==> config.mk <==
export PLATFORM = ihp-sg13g2
export DESIGN_NAME = control_sequencer
export DESIGN_NICKNAME = d
export VERILOG_FILES = /design/src/rtl/control_pkg.sv /design/src/rtl/opcode_classifier.sv /design/src/rtl/control_sequencer.sv
export SDC_FILE = /design/constraint.sdc
export NUM_CORES = 1
export LEC_CHECK = 0
export BUFFER_PORTS_ARGS = -buffer_cell sg13g2_buf_2
export CAP_MARGIN = 20
export CORE_UTILIZATION = 34
export DETAILED_ROUTE_END_ITERATION = 10
export GPL_TIMING_DRIVEN = 0
export HOLD_SLACK_MARGIN = 0.12
export PLACE_DENSITY_LB_ADDON = 0.3
export SLEW_MARGIN = 15
export SYNTH_ARGS = -nofsm -noshare
export SYNTH_HDL_FRONTEND = slang
export SYNTH_SLANG_ARGS = --single-unit
==> constraint.sdc <==
create_clock -name clock -period 1.5 [get_ports clock]
set_clock_uncertainty 0.2 [all_clocks]
set_input_delay 0.075 -clock clock [delete_from_list [all_inputs] [get_ports clock]]
set_output_delay 0.075 -clock clock [all_outputs]
set_load 0.005 [all_outputs]
==> src/rtl/control_pkg.sv <==
// control_pkg: control word layout, state and pc_fs codes, decoder classes and opcode prefix table
package control_pkg;
    typedef struct packed {
        logic       alu_en;
        logic       alu_bsel;
        logic [4:0] alu_fs;
        logic       rf_b_en;
        logic [4:0] sa;
        logic [4:0] sb;
        logic [4:0] da;
        logic       rf_wr;
        logic       ram_en;
        logic       ram_wr;
        logic       pc_en;
        logic [1:0] pc_fs;
        logic       pc_insel;
        logic       status_ld;
        logic [1:0] next_state;
    } cw_t;
    localparam int CW_WIDTH = $bits(cw_t);
    typedef enum logic [1:0] {PC_HOLD = 2'b00, PC_INC = 2'b01, PC_BR = 2'b11} pc_fs_t;
    typedef enum logic [1:0] {ST_FETCH = 2'b00, ST_EX0 = 2'b01, ST_EX1 = 2'b10, ST_EX2 = 2'b11} state_t;
    localparam cw_t FETCH_CW = 33'h111;
    typedef enum logic [2:0] {
        DS_R = 3'd0, DS_I = 3'd1, DS_D = 3'd2, DS_B = 3'd3, DS_CB = 3'd4, DS_IW = 3'd5, DS_ILLEGAL = 3'd7
    } dsel_t;
    typedef struct packed {
        logic [10:0] pat;
        logic [10:0] mask;
        dsel_t       cls;
    } op_entry_t;
    localparam int N_OPS = 21;
    // Patterns are left-aligned on IR[31:21]; entries are ordered longest prefix first.
    localparam op_entry_t OP_TABLE [N_OPS] = '{
        '{11'h458, 11'h7FF, DS_R},
        '{11'h658, 11'h7FF, DS_R},
        '{11'h450, 11'h7FF, DS_R},
        '{11'h550, 11'h7FF, DS_R},
        '{11'h650, 11'h7FF, DS_R},
        '{11'h69B, 11'h7FF, DS_R},
        '{11'h69A, 11'h7FF, DS_R},
        '{11'h7C2, 11'h7FF, DS_D},
        '{11'h7C0, 11'h7FF, DS_D},
        '{11'h488, 11'h7FE, DS_I},
        '{11'h688, 11'h7FE, DS_I},
        '{11'h490, 11'h7FE, DS_I},
        '{11'h590, 11'h7FE, DS_I},
        '{11'h690, 11'h7FE, DS_I},
        '{11'h694, 11'h7FC, DS_IW},
        '{11'h794, 11'h7FC, DS_IW},
        '{11'h5A0, 11'h7F8, DS_CB},
        '{11'h5A8, 11'h7F8, DS_CB},
        '{11'h2A0, 11'h7F8, DS_CB},
        '{11'h0A0, 11'h7E0, DS_B},
        '{11'h4A0, 11'h7E0, DS_B}
    };
endpackage

==> src/rtl/opcode_classifier.sv <==
// opcode_classifier: longest-prefix match of IR[31:21] against the opcode table, no match gives ILLEGAL
module opcode_classifier
    import control_pkg::*;
(
    input  logic [10:0] opcode,
    output dsel_t       decoder_select
);
    always_comb begin
        decoder_select = DS_ILLEGAL;
        for (int i = N_OPS - 1; i >= 0; i--)
            if ((opcode & OP_TABLE[i].mask) == OP_TABLE[i].pat) decoder_select = OP_TABLE[i].cls;
    end
endmodule

==> src/rtl/control_sequencer.sv <==
// control_sequencer: IR/state/status registers, decoder selection, fetch word and stall gating of the control word
module control_sequencer
    import control_pkg::*;
#(
    parameter int INSTR_WIDTH = 32,
    parameter int DATA_WIDTH  = 64
) (
    input  logic                   clock,
    input  logic                   reset,
    input  logic                   mem_wait,
    input  logic [DATA_WIDTH-1:0]  databus_in,
    input  logic [4:0]             status_in,
    input  logic [CW_WIDTH-1:0]    decoder_controlword,
    input  logic [DATA_WIDTH-1:0]  decoder_constant,
    output logic [INSTR_WIDTH-1:0] instruction,
    output logic [1:0]             state,
    output logic [4:0]             status,
    output logic [2:0]             decoder_select,
    output logic [CW_WIDTH-1:0]    controlword,
    output logic [DATA_WIDTH-1:0]  constant,
    output logic                   illegal_opcode
);
    state_t st;
    dsel_t  dsel;
    cw_t    raw_cw;
    cw_t    out_cw;
    logic   exec;
    logic   unused_bus;
    assign unused_bus = ^databus_in[DATA_WIDTH-1:INSTR_WIDTH];
    opcode_classifier u_classifier (
        .opcode         (instruction[INSTR_WIDTH-1 -: 11]),
        .decoder_select (dsel)
    );
    assign exec           = st != ST_FETCH;
    assign state          = st;
    assign decoder_select = dsel;
    assign controlword    = out_cw;
    assign constant       = exec ? decoder_constant : '0;
    // An illegal opcode in execute becomes a NOP whose next_state 00 returns to fetch.
    always_comb begin
        raw_cw = !exec ? FETCH_CW : dsel == DS_ILLEGAL ? cw_t'('0) : cw_t'(decoder_controlword);
        out_cw = raw_cw;
        if (mem_wait) begin
            out_cw.pc_fs     = PC_HOLD;
            out_cw.rf_wr     = 1'b0;
            out_cw.ram_wr    = 1'b0;
            out_cw.status_ld = 1'b0;
        end
    end
    always_ff @(posedge clock) begin
        if (reset) begin
            st             <= ST_FETCH;
            instruction    <= '0;
            status         <= '0;
            illegal_opcode <= 1'b0;
        end else if (!mem_wait) begin
            st <= state_t'(raw_cw.next_state);
            if (!exec) instruction <= databus_in[INSTR_WIDTH-1:0];
            if (raw_cw.status_ld) status <= status_in;
            if (exec && dsel == DS_ILLEGAL) illegal_opcode <= 1'b1;
        end
    end
endmodule

* Word-level counts from Yosys, hierarchy flattened *
Index checks and enable logic that the tools add are counted.

word-level totals
  bits in registers = 40
  input port bits = 169
  output and inout port bits = 140
  word-level logic and storage cells = 61

operators by class
  equality and inequality tests = 22
  muxes and demuxes = 28
  bitwise gates (word level) = 2
  reductions and logical operators = 5

operators by type and width
  kind                                                 number
  equality test 11 bit, second input constant          9
  2-to-1 mux 33 bit                                    2
  2-to-1 mux 64 bit                                    1
  2-to-1 mux 3 bit                                     21
  equality test 10 bit, second input constant          5
  equality test 9 bit, second input constant           2
  equality test 8 bit, second input constant           2
  equality test 8 x 7 -> 1 bit, second input constant  1
  equality test 6 x 3 -> 1 bit, second input constant  1
  equality test 6 bit, second input constant           1
  AND reduction 2 bit                                  3
  equality test 3 bit, second input constant           1
  2-to-1 mux 1 bit                                     3
  2-to-1 mux 2 bit                                     1
  inverter 1 bit                                       2
  nonzero test 2 bit                                   1
  logical AND 1 bit                                    1

* Longest topological paths before layout *
Gate-level depths: netlist of run 1.

  depth in word-level cells = 26
  depth in mapped cells = 9
  depth with buffers taken out = 6

* By module *
A second synthesis of run 1 with hierarchy kept.

unflattened totals
  cell total of the unflattened synthesis = 325
  area total of the unflattened synthesis = 4535.9 sq um

by module, submodules not included
  module             times used  cells an instance  area an instance (sq um)  seq. area each (sq um)
  control_sequencer  1           293                4189.4                    1959.6
  opcode_classifier  1           32                 346.5                     0.0

* Least setup slack after synthesis of run 1 *
Ideal clock, no wire load.

  kind = flip-flop to flip-flop
  start point = reg instruction[25]
  end point = reg status[2]
  arrival = 1192 ps
  setup slack = -14 ps
  cell stages (with the launch flop) = 9
  buffers on the path = 2
  period minus slack after synthesis = 1514 ps
  cell sequence = dfrbpq_1 > nand3b_1 > o21ai_1 > a221oi_1 > nand3_1 > buf_4 > and3_1 > buf_8 > mux2_1

on the way
  word-level cells in the longest chain between the ends = 24
  elaborated cells on any way between the ends = 42
  classes of those cells = 20 x eq/ne; 21 x mux; 1 x reduce/logical

ends and longest elaborated chain
  item                                 RTL line                 text
  start: declaration                   control_sequencer.sv:15  output logic [INSTR_WIDTH-1:0] instruction,
  start signal: assignment             control_sequencer.sv:58  if (!exec) instruction <= databus_in[INSTR_WIDTH-1:0];
  equality test 8 x 7 -> 1 bit         opcode_classifier.sv:11  if ((opcode & OP_TABLE[i].mask) == OP_TABLE[i].pat) decoder_select = OP_TABLE[i].cls;
  2-to-1 mux 3 bit (18 in series)      opcode_classifier.sv:11
  2-to-1 mux 3 bit (*)                 opcode_classifier.sv:11
  equality test 3 bit (*)              control_sequencer.sv:41  raw_cw = !exec ? FETCH_CW : dsel == DS_ILLEGAL ? cw_t'('0) : cw_t'(decoder_controlword);
  2-to-1 mux 33 bit (*) (2 in series)  control_sequencer.sv:41
  AND reduction 2 bit (no line) (*)    n/a
  end signal: assignment               control_sequencer.sv:59  if (raw_cw.status_ld) status <= status_in;
  end: declaration                     control_sequencer.sv:17  output logic [4:0] status,

Every way passes the cells marked *; elsewhere a longest branch is shown, timed or not.
A chain may end at the register's enable or synchronous reset.

* Final worst setup path of run 1 *
  start point = reg instruction[26]
  end point = out controlword[1]

on the way
  word-level cells in the longest chain between the ends = 25
  elaborated cells on any way between the ends = 45
  classes of those cells = 22 x eq/ne; 23 x mux

ends and longest elaborated chain
  item                                 RTL line                 text
  equality test 6 bit                  opcode_classifier.sv:11
  2-to-1 mux 3 bit (20 in series)      opcode_classifier.sv:11
  2-to-1 mux 3 bit (*)                 opcode_classifier.sv:11
  equality test 3 bit (*)              control_sequencer.sv:41
  2-to-1 mux 33 bit (*) (2 in series)  control_sequencer.sv:41
  end: declaration                     control_sequencer.sv:19  output logic [CW_WIDTH-1:0] controlword,

Marked as above.

==> impl_metrics.tcl, run 1 <==
set metrics [dict create \
    outcome "finished with violations" \
    failed_checks "setup timing" \
    max_stage_delay_ns 0.20 \
    setup.worst_path.class "reg2out" \
    max_cap_viol_count 0 \
    numCtsBuffers 9 \
    die-area_um2 23300 \
    power_report.internal_total_mw 2.16 \
    clock_latency_ns 0.23 \
    final-setup-viol-count 42 \
    combPwrFrac_pct 23.3 \
    final_period_minus_worst_setup_slack_ns 1.87 \
    path_clk_slew_ns 0.05 \
    ir_worst_vdd_mv 5.75 \
    core_area_um2 13300 \
    detail_route.drc_violations 0 \
    area_growth_pct 97.5 \
    path_buf_inv 5 \
    syn_area_per_cell_um2 14.0 \
    maximum_number_of_pins_on_one_net_before_global_route_repair 9 \
    count_of_standard_cell_rows 30 \
    mappedNetlistArea_um2 4710 \
    p_total_mw 2.69 \
    clkPwrFrac_pct 19.6 \
    drive_gt1_share_pct 42.9 \
    power_switching_mw 0.525 \
    cts-htree-levels 3 \
    slew_headroom_pct 91.8 \
    reg2reg_slack_ns -0.22 \
    cp_cell_sequence "nand2b_2 -> buf_2 -> nor4_2 -> a22oi_1 -> nand3_1 -> nor2b_2 -> buf_8 -> buf_16 -> buf_16 -> and2_1 -> buf_2" \
    final_worst_slack_ns -0.373 \
    worst_ep_required_time_ns 1.22 \
    hold_path.class "reg2reg" \
    grt_overflow 0 \
    post_drt_via_cell_ratio 4.77 \
    timing.critical_path.max_delay_family "simple AND/OR/NAND/NOR gates" \
    taps 0 \
    final_max_slew_viol_count 0 \
    detailedRoute.firstIterationViolations 173 \
    syn-instance-count 336 \
    overall_via_count_from_detail_route 3706 \
    cts_buffer_depth 2 \
    timing_worst_slew_pin_value_ns 0.206 \
    firstDrtPassIters 4 \
    worst-path-stages 11 \
    final_net_count 941 \
    die_y_um 153 \
    sw_ratio_pct 19.5 \
    fanout_violations 0 \
    hold_slack_ns 0.113 \
    seq_cells_post_synth 40 \
    reg2reg_to "status[4]" \
    p_per_area_nw_per_um2 289 \
    wl_per_cell_um 27.3 \
    num_antenna_cells 0 \
    critPathSlowestCell "sg13g2_dfrbpq_2" \
    max_clock_freq_mhz 534 \
    dp_hpwl_um 16800 \
    cts-root-buf "sg13g2_buf_4" \
    first_pass_grt_wire_length_um 29900 \
    critical_path.startpoint_type "flop" \
    first_global_vias 3880 \
    crit-reg2reg-launch "instruction[26]" \
    antenna_found_initial 0 \
    yosysWarnings 1 \
    die_x_um 153 \
    initial_utilization_pct 35.4 \
    static-leakage-power_nw 329 \
    crit_arrival_ns 1.60 \
    crit_path_end_kind "output port" \
    critical_path.max_fanout 8 \
    critical_path.startpoint "instruction[26]" \
    detail-route-antenna-nets 0 \
    report.final.hold_viol_count 0 \
    buffer_ports.inserted 275 \
    endpoint_of_the_worst_setup_timing_path "controlword[1]" \
    seq_power_share_pct 57.1 \
    gp_congestion 0.751 \
    globalRouteTotalUtil_pct 11.8 \
    layout.filler_cells 682 \
    synth.distinct_cells 28 \
    routed_wl_um 21200 \
    min_period_over_period_pct 125 \
    r2r.worst_path.cells 10 \
    io_pins 309 \
    seq_area_frac_synth_pct 41.6 \
    numClockSinks 40 \
    unrepaired_setup_endpoints_after_global_routing "true" \
    cts_tree "built" \
]
-- how the worst min path moves through the flow --
stage,startpoint,to,slack [ns],depth (start not counted)
floorplan,mem_wait,state[0],-0.04,1
global placement,databus_in[7],instruction[7],0.05,3
detailed placement,databus_in[27],instruction[27],0.05,3
CTS,instruction[9],instruction[9],0.12,2
global route,instruction[27],instruction[27],0.12,2
finish,instruction[27],instruction[27],0.11,2
-- sequential cells by signal, indices dropped and copies added, names as in the netlist --
register / flops
illegal_opcode: 1
instruction: 32
state: 2
status: 5
-- layout by cell type (no fill, tap or decap), types with 2 or more instances in the layout --
cell type,n
sg13g2_dfrbpq_2,11
sg13g2_dlygate4sd3_1,60
sg13g2_nor4_2,5
sg13g2_buf_4,13
sg13g2_o21ai_1,3
sg13g2_nand3b_1,3
sg13g2_nor2b_1,75
sg13g2_nor2b_2,2
sg13g2_buf_8,8
sg13g2_inv_1,5
sg13g2_buf_1,59
sg13g2_nor2_1,7
sg13g2_a22oi_1,2
sg13g2_and3_1,3
sg13g2_a21o_1,2
sg13g2_dfrbpq_1,29
sg13g2_nand2b_1,4
sg13g2_buf_2,283
sg13g2_mux2_1,5
sg13g2_or2_1,4
sg13g2_nand2_1,71
sg13g2_tiehi,40
sg13g2_nand2b_2,4
sg13g2_a221oi_1,3
sg13g2_and2_1,30
sg13g2_buf_16,4
sg13g2_a21oi_1,36
-- power groups by stage --
| stage | clock, mW | sequential, mW | combinational (mW) |
|---|---|---|---|
| after floorplan | 0 | 1.54 | 0.187 |
| after global routing | 0.586 | 1.54 | 0.677 |
| after CTS | 0.550 | 1.53 | 0.598 |
| after detailed placement | 0 | 1.55 | 0.478 |
| after global placement | 0 | 1.55 | 0.448 |
| final | 0.526 | 1.53 | 0.627 |
-- per-layer routing --
| metal | global-route usage (%) | part of all wire (%) | wire (um) | vias up |
|---|---|---|---|---|
| Metal5 | 0 | 0.099 | 21 | - |
| Metal4 | 0.294 | 3.5 | 741 | 2 |
| Metal3 | 19.6 | 47 | 9950 | 118 |
| Metal2 | 28.3 | 50 | 10500 | 1642 |
| Metal1 | - | - | - | 1944 |
-- worst register-to-register path, stage delays in order, from the launching register on --
cell	delay, ns
sg13g2_dfrbpq_2	0.20
sg13g2_nand2b_2	0.13
sg13g2_buf_2	0.09
sg13g2_nor4_2	0.15
sg13g2_a22oi_1	0.15
sg13g2_nand3_1	0.11
sg13g2_buf_1	0.11
sg13g2_buf_8	0.08
sg13g2_and3_1	0.12
sg13g2_buf_8	0.09
sg13g2_mux2_1	0.16
-- Yosys cell counts --
master           number  area share [%]
sg13g2_nor4_1         3            0.69
sg13g2_buf_4          1            0.31
sg13g2_nor3_1         2            0.39
sg13g2_buf_8          3             1.5
sg13g2_a22oi_1        2            0.46
sg13g2_nor2b_1       76              15
sg13g2_or3_1          1            0.27
sg13g2_and2_1        31             6.0
sg13g2_nor4_2         2            0.93
sg13g2_nand3_1        1            0.19
sg13g2_buf_16         2             1.9
sg13g2_a21oi_1       36             6.9
sg13g2_a21o_1         2            0.54
sg13g2_and3_1         3            0.81
sg13g2_tiehi          1            0.15
sg13g2_nor2_1         8             1.2
sg13g2_o21ai_1        3            0.58
sg13g2_dfrbpq_1      40              42
sg13g2_a221oi_1       3            0.93
sg13g2_nor2b_2        1            0.27
sg13g2_nand2_1       71              11
sg13g2_nand3b_1       3            0.81
sg13g2_nand2b_1       7             1.3
sg13g2_inv_1          5            0.58
sg13g2_or2_1          4            0.77
sg13g2_buf_1         19             2.9
sg13g2_mux2_1         5             1.9
sg13g2_nand2b_2       1            0.31
-- cells by family (layout without fill, tap and decap cells) --
group	count (synthesis)	after routing	synth area share, %
simple gates	214	214	39.6
compound gates	46	46	9.44
flops	40	40	41.6
buf+inv	30	432	7.25
mux	5	5	1.93
other cells	1	40	0.154
-- area by class of cell --
| class | instances | area, um2 | area share [%] |
|---|---|---|---|
| plain buffers | 24 | 305 | 3.28 |
| clock buffers | 16 | 181 | 1.95 |
| inverters | 5 | 27.2 | 0.293 |
| multi-input cells | 265 | 2460 | 26.5 |
| flip-flops and latches | 40 | 1980 | 21.3 |
| repair buffers | 387 | 4050 | 43.5 |
| tie cells | 40 | 290 | 3.12 |
-- stage by stage --
stage	TNS, ns	cells	worst slack (ns)	utilization, %	cell area (um2)
3_3_place_gp	-5.42	650	-0.198	56.4	7490
4_1_cts	-14.09	762	-0.365	68.3	9080
5_1_grt	-17.77	777	-0.497	70.0	9300
3_5_place_dp	-10.44	672	-0.421	57.6	7650
2_1_floorplan	0	375	0.0139	-	4990
6_report	-12.66	777	-0.373	70.0	9300
-- timing repair --
item                       4_1_cts  5_1_grt
gates resized for setup         28       27
setup endpoints to repair       67       96
setup buffers                   14       21
hold buffers                    60        0
hold endpoints to repair        40        0
pin swaps                       23       13
No activity file was read; power rests on OpenSTA's default activity.
==> run 2, diff against run 1 <==
--- a/config.mk
+++ b/config.mk
@@ -7,6 +7,7 @@
 export LEC_CHECK = 0
 export BUFFER_PORTS_ARGS = -buffer_cell sg13g2_buf_2
 export CAP_MARGIN = 20
+export CORE_ASPECT_RATIO = 1.4
 export CORE_UTILIZATION = 34
 export DETAILED_ROUTE_END_ITERATION = 10
 export GPL_TIMING_DRIVEN = 0
==> run 2 against run 1 <==
  * The run still ends with setup timing unresolved
  * Clock power grew 2%
  * Cell area shrank 0.39%
  * Hold slack lost 0.0089 ns
  * Critical path depth grew 1
  * Cell count shrank 0.64%
  * First-iteration DRC count grew 12%
  * Sequential power is essentially flat
  * Flip-flop and latch count is the same
  * Clock-buffer cell count is the same
  * Non-clock buffer count shrank 5
  * Critical endpoint is now controlword[26]
  * Largest cell class unchanged
==> impl_metrics.tcl, run 2 (synthesized netlist as in run 1, its figures left out) <==
set metrics [dict create \
    outcome "finished with violations" \
    failed_checks "setup timing" \
    post_drt_via_cell_ratio 4.80 \
    endpoint_of_the_worst_setup_timing_path "controlword[26]" \
    final_net_count 936 \
    power_switching_mw 0.534 \
    fanout_violations 0 \
    detail_route.drc_violations 0 \
    cp_cell_sequence "nand3b_1 -> buf_4 -> nor4_2 -> a22oi_1 -> nand3_1 -> buf_4 -> nor2b_2 -> buf_8 -> buf_16 -> buf_16 -> and2_1 -> buf_2" \
    sw_ratio_pct 19.9 \
    largest-register "instruction" \
    hold_slack_ns 0.104 \
    count_of_standard_cell_rows 36 \
    die-area_um2 23400 \
    final_worst_slack_ns -0.414 \
    die_y_um 174 \
    place_ws_ns -0.450 \
    numCtsBuffers 9 \
    critical_path.startpoint "instruction[31]" \
    cts_tree "built" \
    cts-root-buf "sg13g2_buf_4" \
    final_period_minus_worst_setup_slack_ns 1.91 \
    first_global_vias 3822 \
    crit_path_end_kind "output port" \
    final_common_cell "sg13g2_buf_2" \
    p_per_area_nw_per_um2 290 \
    metal3RoutedLength_um 9070 \
    metal4_wirelength_um 1020 \
    unrepaired_setup_endpoints_after_global_routing "true" \
    setup.worst_path.class "reg2out" \
    overall_via_count_from_detail_route 3702 \
    timing_worst_slew_pin_value_ns 0.337 \
    critical_path.max_fanout 8 \
    crit_arrival_ns 1.64 \
    dp_hpwl_um 16100 \
    reg2reg_slack_ns -0.30 \
    placed_area_um2 7640 \
    gp_congestion 0.685 \
    critical_path.startpoint_type "flop" \
    globalRouteTotalUtil_pct 11.5 \
    mostFrequentLayoutCells "283 x sg13g2_buf_2, 75 x sg13g2_nor2b_1, 70 x sg13g2_nand2_1" \
    reg2reg_to "status[0]" \
    static-leakage-power_nw 343 \
    antenna_found_initial 0 \
    path_clk_slew_ns 0.04 \
    die_x_um 134 \
    clock_latency_ns 0.24 \
    final_max_slew_viol_count 0 \
    grt_overflow 0 \
    hold_depth 2 \
    clkPwrFrac_pct 19.9 \
    routed_wl_um 20200 \
    cts_buffer_depth 2 \
    detail-route-antenna-nets 0 \
    slew_headroom_pct 86.6 \
    worst_ep_required_time_ns 1.22 \
    num_antenna_cells 0 \
    area_growth_pct 96.7 \
    power_report.internal_total_mw 2.15 \
    max_stage_delay_ns 0.22 \
    detailedRoute.firstIterationViolations 194 \
    r2r.worst_path.cells 12 \
    largest_reg_flops 32 \
    final-setup-viol-count 67 \
    min_period_over_period_pct 128 \
    initial_utilization_pct 35.0 \
    core_area_um2 13500 \
    drive_gt1_share_pct 42.4 \
    max_clock_freq_mhz 522 \
    numClockSinks 40 \
    max_cap_viol_count 0 \
    io_pins 309 \
    first_pass_grt_wire_length_um 28600 \
    critPathSlowestCell "sg13g2_dfrbpq_2" \
    routedLengthmetal2_um 10100 \
    maximum_number_of_pins_on_one_net_before_global_route_repair 11 \
    taps 0 \
    buffer_ports.inserted 275 \
    crit-reg2reg-launch "instruction[31]" \
    ir_worst_vdd_mv 3.37 \
    hold_path.class "reg2reg" \
    cts-htree-levels 3 \
    wl_per_cell_um 26.1 \
    layout.cell_area.non_filler_um2 9260 \
    combPwrFrac_pct 23.0 \
    firstDrtPassIters 4 \
    report.final.hold_viol_count 0 \
    seq_power_share_pct 57.0 \
]
-- run 2: worst min path at each step --
| stage | start | to | slack (ns) |
|---|---|---|---|
| 6_report | instruction[12] | instruction[12] | 0.10 |
| 3_3_place_gp | databus_in[10] | instruction[10] | 0.05 |
| 5_1_grt | instruction[12] | instruction[12] | 0.13 |
| 3_5_place_dp | databus_in[27] | instruction[27] | 0.05 |
| 4_1_cts | instruction[9] | instruction[9] | 0.12 |
| 2_1_floorplan | mem_wait | state[0] | -0.04 |
-- run 2: cell type report --
class                      instances  area, um2
fill                             691       4200
timing repair buffer             382       4040
multi-input combinational        265       2450
sequential                        40       1980
buffer                            24        299
tie                               40        290
clock buffer                      16        181
inverter                           5       27.2
-- run 2: critical path, delay by kind of cell, from the launching register on --
family,cells,cell delay [ns]
buffers and inverters,6,0.51
AND/OR/NAND/NOR,5,0.55
AO/OA/AOI/OAI,1,0.13
flip-flops,1,0.22
-- run 2: timing repair --
item                                    CTS  global route
endpoints found under the setup margin   60            94
hold buffers                             63             0
pin swaps                                27             8
endpoints found under the hold margin    40             0
gates resized for setup                  39             4
setup buffers                            27             5
-- run 2: stage by stage --
step | utilization [%] | setup TNS (ns) | cells | total power [mW]
6_report | 68.8 | -13.95 | 772 | 2.69
5_1_grt | 68.8 | -22.92 | 772 | 2.81
4_1_cts | 68.9 | -13.76 | 775 | 2.68
3_5_place_dp | 56.8 | -10.57 | 671 | 2.03
3_3_place_gp | 55.6 | -5.18 | 650 | 2.00
2_1_floorplan | - | 0 | 375 | 1.73
-- run 2: layer usage --
layer	vias to the layer above	track usage, %	part of all wire, %
Metal5	-	0	0
Metal4	0	0.681	5.0
Metal3	126	17.8	45
Metal2	1647	28.6	50
Metal1	1929	-	-
-- run 2: power groups by stage --
stage          Sequential (mW)  Combinational, mW  Clock, mW
5_1_grt                   1.54              0.669      0.602
3_3_place_gp              1.55              0.453          0
3_5_place_dp              1.55              0.480          0
4_1_cts                   1.53              0.610      0.544
2_1_floorplan             1.54              0.187          0
6_report                  1.53              0.619      0.536
